$ cat src/rtl/uart_frame_sched_pkg.sv
// Shared constants and state encoding for the UART frame scheduler.
package uart_frame_sched_pkg;

  localparam int FRAME_LEN = 11;
  localparam int IDX_W     = 4;

  localparam logic [7:0] HDR0_DEF = 8'hAA;
  localparam logic [7:0] HDR1_DEF = 8'h55;

  localparam logic [IDX_W-1:0] IDX_PAY_FIRST = IDX_W'(2);
  localparam logic [IDX_W-1:0] IDX_CHK       = IDX_W'(FRAME_LEN - 1);

  typedef enum logic [2:0] {
    IDLE,
    ISSUE,
    GUARD,
    WAIT,
    DONE
  } state_t;

endpackage

$ cat src/rtl/frame_byte_sel.sv
// Maps the frame byte index onto header, payload (MSB-first) or checksum byte.
module frame_byte_sel
  import uart_frame_sched_pkg::*;
#(
  parameter logic [7:0] HDR0 = HDR0_DEF,
  parameter logic [7:0] HDR1 = HDR1_DEF
) (
  input  logic [IDX_W-1:0] byte_idx,
  input  logic [63:0]      payload,
  input  logic [7:0]       checksum,
  output logic [7:0]       byte_out
);

  always_comb begin
    byte_out = 8'h00;
    case (byte_idx)
      4'd0:    byte_out = HDR0;
      4'd1:    byte_out = HDR1;
      4'd2:    byte_out = payload[63:56];
      4'd3:    byte_out = payload[55:48];
      4'd4:    byte_out = payload[47:40];
      4'd5:    byte_out = payload[39:32];
      4'd6:    byte_out = payload[31:24];
      4'd7:    byte_out = payload[23:16];
      4'd8:    byte_out = payload[15:8];
      4'd9:    byte_out = payload[7:0];
      IDX_CHK: byte_out = checksum;
      default: byte_out = 8'h00;
    endcase
  end

endmodule

$ cat src/rtl/uart_frame_sched.sv
// Sequences 64-bit packets into 11-byte UART frames with a one-deep pending buffer.
//   state | meaning
//   IDLE  | no frame; start on pkt_en or pending packet
//   ISSUE | wait for transmitter idle, then launch current byte
//   GUARD | cover the tx_busy rise latency after tx_en
//   WAIT  | wait for byte to finish; advance or finish frame
//   DONE  | frame_done pulse; optionally start next frame
module uart_frame_sched
  import uart_frame_sched_pkg::*;
#(
  parameter logic [7:0] HDR0   = HDR0_DEF,
  parameter logic [7:0] HDR1   = HDR1_DEF,
  parameter int         DROP_W = 16
) (
  input  logic              sys_clk,
  input  logic              sys_rst_n,
  input  logic [63:0]       pkt_data,
  input  logic              pkt_en,
  input  logic              tx_busy,
  output logic [7:0]        tx_data,
  output logic              tx_en,
  output logic              frame_busy,
  output logic              frame_done,
  output logic [DROP_W-1:0] drop_cnt
);

  state_t             state, state_nxt;
  logic [63:0]        payload, payload_nxt;
  logic [63:0]        pend_data, pend_data_nxt;
  logic               pend_vld, pend_vld_nxt;
  logic [IDX_W-1:0]   byte_idx, byte_idx_nxt;
  logic [7:0]         checksum, checksum_nxt;
  logic [7:0]         tx_data_nxt;
  logic               tx_en_nxt;
  logic               frame_busy_nxt;
  logic               frame_done_nxt;
  logic [DROP_W-1:0]  drop_cnt_nxt;
  logic [7:0]         cur_byte;

  frame_byte_sel #(
    .HDR0 (HDR0),
    .HDR1 (HDR1)
  ) u_byte_sel (
    .byte_idx (byte_idx),
    .payload  (payload),
    .checksum (checksum),
    .byte_out (cur_byte)
  );

  always_comb begin
    state_nxt      = state;
    payload_nxt    = payload;
    pend_data_nxt  = pend_data;
    pend_vld_nxt   = pend_vld;
    byte_idx_nxt   = byte_idx;
    checksum_nxt   = checksum;
    tx_data_nxt    = tx_data;
    tx_en_nxt      = 1'b0;
    frame_busy_nxt = frame_busy;
    frame_done_nxt = 1'b0;
    drop_cnt_nxt   = drop_cnt;

    // Mid-frame packets park in pending; overwriting a valid one is a drop.
    if (pkt_en && (state != IDLE) && (state != DONE)) begin
      pend_data_nxt = pkt_data;
      pend_vld_nxt  = 1'b1;
      if (pend_vld && (drop_cnt != {DROP_W{1'b1}})) begin
        drop_cnt_nxt = drop_cnt + DROP_W'(1);
      end
    end

    unique case (state)
      IDLE, DONE: begin
        if (state == DONE) begin
          frame_busy_nxt = 1'b0;
          state_nxt      = IDLE;
        end
        if (pkt_en || pend_vld) begin
          if (pend_vld) begin
            payload_nxt  = pend_data;
            pend_vld_nxt = pkt_en;
            if (pkt_en) begin
              pend_data_nxt = pkt_data;
            end
          end else begin
            payload_nxt = pkt_data;
          end
          byte_idx_nxt   = '0;
          checksum_nxt   = 8'h00;
          frame_busy_nxt = 1'b1;
          state_nxt      = ISSUE;
        end
      end
      ISSUE: begin
        if (!tx_busy) begin
          tx_data_nxt = cur_byte;
          tx_en_nxt   = 1'b1;
          if ((byte_idx >= IDX_PAY_FIRST) && (byte_idx < IDX_CHK)) begin
            checksum_nxt = checksum + cur_byte;
          end
          state_nxt = GUARD;
        end
      end
      GUARD: begin
        state_nxt = WAIT;
      end
      WAIT: begin
        if (!tx_busy) begin
          if (byte_idx == IDX_CHK) begin
            frame_done_nxt = 1'b1;
            frame_busy_nxt = 1'b0;
            state_nxt      = DONE;
          end else begin
            byte_idx_nxt = byte_idx + IDX_W'(1);
            state_nxt    = ISSUE;
          end
        end
      end
      default: begin
        state_nxt = IDLE;
      end
    endcase
  end

  always_ff @(posedge sys_clk) begin
    if (!sys_rst_n) begin
      state      <= IDLE;
      payload    <= '0;
      pend_data  <= '0;
      pend_vld   <= 1'b0;
      byte_idx   <= '0;
      checksum   <= 8'h00;
      tx_data    <= 8'h00;
      tx_en      <= 1'b0;
      frame_busy <= 1'b0;
      frame_done <= 1'b0;
      drop_cnt   <= '0;
    end else begin
      state      <= state_nxt;
      payload    <= payload_nxt;
      pend_data  <= pend_data_nxt;
      pend_vld   <= pend_vld_nxt;
      byte_idx   <= byte_idx_nxt;
      checksum   <= checksum_nxt;
      tx_data    <= tx_data_nxt;
      tx_en      <= tx_en_nxt;
      frame_busy <= frame_busy_nxt;
      frame_done <= frame_done_nxt;
      drop_cnt   <= drop_cnt_nxt;
    end
  end

endmodule

$ cat config.mk
export PLATFORM = ihp-sg13g2
export DESIGN_NAME = uart_frame_sched
export DESIGN_NICKNAME = d
export VERILOG_FILES = /design/src/rtl/uart_frame_sched_pkg.sv /design/src/rtl/frame_byte_sel.sv /design/src/rtl/uart_frame_sched.sv
export SDC_FILE = /design/constraint.sdc
export NUM_CORES = 1
export LEC_CHECK = 0
export BUFFER_PORTS_ARGS = -buffer_cell sg13g2_buf_2
export CORE_UTILIZATION = 24
export DETAILED_ROUTE_END_ITERATION = 8
export PLACE_DENSITY = 0.45
export SYNTH_ARGS = -nofsm -noshare
export SYNTH_HDL_FRONTEND = slang
export SYNTH_SLANG_ARGS = --single-unit
$ cat constraint.sdc
create_clock -name sys_clk -period 1.93 [get_ports sys_clk]
set_clock_uncertainty 0.15 [all_clocks]
set_input_delay 0 -clock sys_clk [delete_from_list [all_inputs] [get_ports sys_clk]]
set_output_delay 0 -clock sys_clk [all_outputs]
set_load 0.005 [all_outputs]
==> results of run 1 <==
[flip-flops by register name, summed over array words and instances, names as in the netlist]
name and flops:
pend_data 64, tx_en 1, payload 64, tx_data 8, drop_cnt 16, state 3
frame_done 1, checksum 8, byte_idx 4, pend_vld 1, frame_busy 1
[through the flow]
step            util  setup TNS (ps)  setup slack (ps)  hold slack, ps
2_1_floorplan      -           -75.6             -75.6            5.10
3_3_place_gp   0.286           -1150              -298            73.6
3_5_place_dp   0.286           -1040              -272            82.8
4_1_cts        0.326            -786              -218            48.0
5_1_grt        0.328           -1430              -306            50.5
6_report       0.328            -493              -166            79.0
[synthesized netlist by cell type (7+ instances only)]
master	n	area share
buf_1	70	0.030
nand2_1	26	0.011
dfrbpq_1	171	0.50
xnor2_1	11	0.0095
buf_2	7	0.0038
and2_1	78	0.042
a22oi_1	17	0.011
xor2_1	8	0.0069
o21ai_1	32	0.017
a221oi_1	10	0.0086
inv_1	18	0.0058
a21oi_1	35	0.019
nand3_1	27	0.015
nor2_1	185	0.080
nor3_1	72	0.039
mux2_1	133	0.14
nor2b_1	24	0.013
nand2b_1	15	0.0081
[placed cells by master (no fill, tap or decap), drive strengths merged, types with 29 or more instances in the layout]
master       netlist  routed
buf               83     337
nor2             186     186
tiehi              1     171
dfrbpq           171     171
mux2             133     133
and2              78      78
nor3              72      72
dlygate4sd3        0      69
a21oi             36      36
o21ai             32      32
inv               18      29
[logic make-up after synthesis]
logic type,count (synthesis),synth area share
and+or+nand+nor,464,0.234
buffers and inverters,101,0.0466
AOI/OAI and AO/OA,99,0.0596
DFF,171,0.498
xor gates and xnor gates,19,0.0164
muxes,134,0.146
other,1,0.000431
[final timing paths]
| check | cells past startpoint | slack [ps] | endpoint |
|---|---|---|---|
| setup / recovery | 14 | -170 | checksum[7] |
| hold / removal | 3 | 80 | tx_en |
| setup reg to reg | 14 | -170 | checksum[7] |
| hold reg to reg | 2 | 160 | drop_cnt[6] |
[worst min-delay path, delay by kind of cell]
kind                   cells  cell delay (ps)
buffers and inverters      2              500
AND/OR/NAND/NOR            1               70
[repair_timing]
action | CTS | global route
hold endpoints to repair | 149 | 0
pin swaps | 16 | 21
resized for setup | 11 | 11
endpoints found under the setup margin | 6 | 6
hold buffers | 69 | 0
setup buffers | 4 | 12
[power by group through the flow]
stage | logic, mW | registers [mW] | clock network (mW)
6_report | 1.20 | 5.38 | 3.70
3_3_place_gp | 1.12 | 5.43 | 0
4_1_cts | 1.22 | 5.39 | 3.80
3_5_place_dp | 1.12 | 5.43 | 0
5_1_grt | 1.35 | 5.41 | 3.97
2_1_floorplan | 0.788 | 5.35 | 0
[routing by layer]
metal | vias up | global-route usage | part of all wire
Metal3 | 65 | 0.0944 | 0.46
Metal2 | 3490 | 0.130 | 0.52
Metal4 | 0 | 0 | 0.014
Metal1 | 4321 | - | -
Metal5 | - | 0 | 0
[final cells by class]
cell class | count | area share
Multi-Input combinational cell | 716 | 0.342
Clock buffer | 49 | 0.0665
Inverter | 18 | 0.00433
Clock inverter | 11 | 0.00265
Timing Repair Buffer | 357 | 0.159
Tie cell | 171 | 0.0549
Sequential cell | 171 | 0.371
==> results.yml, run 1 <==
outcome:
  status: "finished, violations left"
  violations: "fanout limit, setup timing"
setup_path:
  path_cells: "buf_8, mux2_1, a221oi_1, buf_2, buf_2, nor3_2, a221oi_1, buf_2, a22oi_1, and2_2, nand3b_1, and4_1, mux2_1, mux2_1"
  r2r-start: "byte_idx[1]"
  critical_path.startpoint: "byte_idx[1]"
  cp.required_ps: 2040
  arrival_ps: 2210
  crit_slowest_cell: "dfrbpq_2"
  worst_setup_path_end_kind: "register"
  crit_family: "multiplexers"
  max_stage_delay_ps: 230
  cp.buffers_inverters: 4
  startpoint_type: "register"
  path_max_fanout: 8
  crit_type: "register to register"
routing:
  route.detailed.wl_per_inst_um: 25.3
  vias_per_cell: 5.28
  drt_wl_total_mm: 37.7
  routed-wl-metal4_um: 536
  drtIter0Drc: 222
  drtPass1Iterations: 4
  drt-metal2-wl_mm: 19.8
  drc: 0
  wl_metal3_mm: 17.4
  ant_nets: 0
  num_vias: 7876
timing:
  post-route-min-period_ps: 2100
  setup_viol_count_final: 5
  fin_ws_ps: -166
  max_slew_margin: 0.901
  hold_violations: 0
  period_share: 1.09
  drv_fanout: 1
  fmax_mhz: 477
  worst_pin_slew_ps: 249
  slew_viol_final: 0
  rsz0062_at_grt: "yes"
synth:
  syn_inst: 989
  synth_warnings: 1
  ys_seq_area_frac: 0.498
  synth_area_um2: 16800
  synth-seq-cells: 171
  synth_flop_cell: "dfrbpq_1"
  syn_avg_cell_area_um2: 17.0
  post_synth_num_cell_types: 35
global_routing:
  antenna_found_initial: 0
  grt_pass1_wl_mm: 57.3
  grt.total_usage: 0.0554
  grt_max_degree: 17
  grt_pass1_vias: 8545
  grt_overflow_total: 0
place:
  portBuffers: 94
  place_area_um2: 19700
  dpl.hpwl_mm: 29.7
  dp.cells: 1349
  place_congestion: 0.477
layout:
  fillers: 4607
  multi_input_area_um2: 7740
  antenna_cells: 0
  drive_gt1_frac: 0.133
  nNetsFinal: 1552
  layoutNonFillerInstCount: 1493
  seq_area_um2: 8380
  area_growth_pct: 34.4
  final_area_um2: 22600
floorplan:
  io_pins: 95
  die_width_um: 300
  die-height_um: 300
  rows: 69
  core_area_um2: 69000
  die_area_um2: 89900
  tap_cells: 0
  initial_utilization: 0.244
power_and_ir_drop:
  finalPower_mw: 10.3
  p_clk_frac: 0.360
  irDropWorstVdd_mv: 4.04
  seq_power_share: 0.523
  power_switching_mw: 1.93
  pwr-share-comb: 0.117
  p_leak_nw: 3010
  intPower_mw: 8.35
  power_density_nw_per_um2: 455
  swShare: 0.188
clock_network:
  htreeDepth: 5
  cts_made_buffers: 49
  clkSinkCount: 171
  clock_latency_ps: 380
  cts_root_buffer: "buf_8"
  clk_pin_slew_worst_paths_ps: 30
  cts_buffer_depth: 3
  cts_tree: "built"
worst_hold_path:
  hold_start: "tx_busy"
  hp-class: "input port to register"
flow_run:
  cap_violations: 0
Power figures use the tool's default switching activity.
==> inputs of run 2 (changes only) <==
==> constraint.sdc (replaced) <==
create_clock -name sys_clk -period 1.93 [get_ports sys_clk]
set_clock_uncertainty 0.15 [all_clocks]
set_input_delay 0.4825 -clock sys_clk [delete_from_list [all_inputs] [get_ports sys_clk]]
set_output_delay 0.4825 -clock sys_clk [all_outputs]
set_load 0.005 [all_outputs]
==> run 2 against run 1 <==
Effect of this change:
- the flow still finishes with violations (fanout limit, setup timing)
- non-clock buffer count is 59 lower
- combinational power is 4% lower
- first-iteration DRC count is 37% higher
- maximum frequency is 0.64% lower
- sequential share of layout area is 1.5 points higher
- worst hold slack better by 83 ps
- final area is 4.0% lower
- routed wire length is 0.75% higher
- highest routed layer is now Metal5
- final cell count is 4.0% lower
- count of clock-buffer cells in the layout stayed put
==> results.yml, run 2 (synthesis gave the netlist of run 1 again) <==
layout:
  mostFrequentLayoutCell: "nor2_1"
  finish.utilization: 0.315
  top_regs: "payload x64, pend_data x64, drop_cnt x16"
  nNetsFinal: 1493
  antenna_cells: 0
  final_cell_mix: "185 x nor2_1, 171 x tiehi, 168 x dfrbpq_1"
  fillers: 4628
  drive_gt1_frac: 0.146
  area_growth_pct: 29.0
timing:
  max_slew_margin: 0.901
  fmax_mhz: 474
  post-route-min-period_ps: 2110
  setup_viol_count_final: 5
  fin_ws_ps: -180
  period_share: 1.09
  worst_pin_slew_ps: 249
  hold_violations: 0
  tns_ps: -544
  slew_viol_final: 0
  drv_fanout: 1
  rsz0062_at_grt: "yes"
place:
  pre_cts_slack_ps: -223
  portBuffers: 94
  dpl.hpwl_mm: 30.1
  place_congestion: 0.490
setup_path:
  startpoint_type: "register"
  critical_path.startpoint: "byte_idx[1]"
  crit_type: "register to register"
  path_cells: "buf_8, buf_1, mux2_1, and3_1, or4_1, a221oi_1, a21oi_2, and2_2, nand3b_1, and4_1, mux2_1, mux2_1"
  r2r-start: "byte_idx[1]"
  arrival_ps: 2220
  cp.buffers_inverters: 2
  worst_setup_path_end_kind: "register"
  crit_slowest_cell: "dfrbpq_2"
  crit_family: "simple AND/OR/NAND/NOR gates"
  max_stage_delay_ps: 240
  path_max_fanout: 7
  cp.required_ps: 2040
  crit_top_cell: "mux2_1"
routing:
  drt_wl_total_mm: 38.0
  drtIter0Drc: 305
  route.detailed.wl_per_inst_um: 26.5
  ant_nets: 0
  num_vias: 7687
  vias_per_cell: 5.36
  drc: 0
  drtPass1Iterations: 4
power_and_ir_drop:
  power_switching_mw: 1.94
  p_clk_frac: 0.362
  seq_power_share: 0.526
  intPower_mw: 8.30
  swShare: 0.189
  pwr-share-comb: 0.113
  power_density_nw_per_um2: 472
  p_leak_nw: 3050
  irDropWorstVdd_mv: 5.32
floorplan:
  io_pins: 95
  die_area_um2: 89900
  tap_cells: 0
  die_width_um: 300
  rows: 69
  die-height_um: 300
  initial_utilization: 0.244
  core_area_um2: 69000
clock_network:
  cts_made_buffers: 49
  cts_root_buffer: "buf_8"
  cts_buffer_depth: 3
  clk_pin_slew_worst_paths_ps: 30
  htreeDepth: 5
  hold_buffers: 0
  clock_latency_ps: 380
  clkSinkCount: 171
  cts_tree: "built"
flow_run:
  cap_violations: 0
outcome:
  status: "finished, violations left"
  violations: "fanout limit, setup timing"
global_routing:
  grt_overflow_total: 0
  grt.total_usage: 0.0562
  antenna_found_initial: 0
  grt_pass1_vias: 8399
  grt_pass1_wl_mm: 57.6
  grt_max_degree: 17
worst_hold_path:
  hp-class: "input port to register"
  hold_start: "sys_rst_n"
==> run 2: changes by cell type in the layout (fill, tap and decap cells not counted), moves of 2 or more <==
cell	previous run	this run
nor2_2	3	1
buf_8	41	49
buf_2	112	118
buf_1	162	160
dlygate4sd3_1	69	0
nor2_1	183	185
buf_4	6	3
==> run 2: through the flow <==
| step | cell area (um^2) | std cells | total power [mW] | hold WS, ps |
|---|---|---|---|---|
| 6_report | 21700 | 1434 | 10.2 | 162 |
| 2_1_floorplan | 18100 | 1159 | 6.13 | 127 |
| 3_3_place_gp | 19900 | 1360 | 6.59 | 160 |
| 5_1_grt | 21700 | 1434 | 10.7 | 121 |
| 4_1_cts | 21600 | 1430 | 10.3 | 135 |
| 3_5_place_dp | 19900 | 1360 | 6.59 | 164 |
==> run 2: worst paths after layout <==
check	end	slack [ps]	cells past startpoint
max	checksum[7]	-180	12
min reg2reg	drop_cnt[6]	160	2
min	pend_data[25]	160	2
max reg2reg	checksum[7]	-180	12
==> run 2: cell type report <==
| cell class | count | area [um^2] | share of cell area |
|---|---|---|---|
| clock buffer | 49 | 1500 | 0.0693 |
| clock inverter | 11 | 59.9 | 0.00276 |
| inverter | 18 | 98.0 | 0.00451 |
| multi-input combinational | 716 | 7730 | 0.356 |
| sequential | 171 | 8380 | 0.386 |
| tie | 171 | 1240 | 0.0571 |
| timing repair buffer | 298 | 2700 | 0.124 |
==> run 2: power by group through the flow <==
stage | clock network (mW) | registers [mW] | logic (mW)
detailed placement | 0 | 5.43 | 1.16
global route | 3.95 | 5.41 | 1.30
floorplan | 0 | 5.35 | 0.788
CTS | 3.78 | 5.39 | 1.18
finish | 3.70 | 5.38 | 1.15
global placement | 0 | 5.43 | 1.17
==> run 2: routing by layer <==
metal,routed length (um),GRT usage,share of wire
Metal5,4,0,0.00011
Metal4,372,0,0.0098
Metal3,17600,0.0964,0.46
Metal2,20000,0.131,0.53
==> run 2: timing repair <==
item,CTS,global route
cloned,0,0
endpoints found under the setup margin,5,6
setup buffers,10,4
gates resized for setup,20,7
pin swaps,17,7
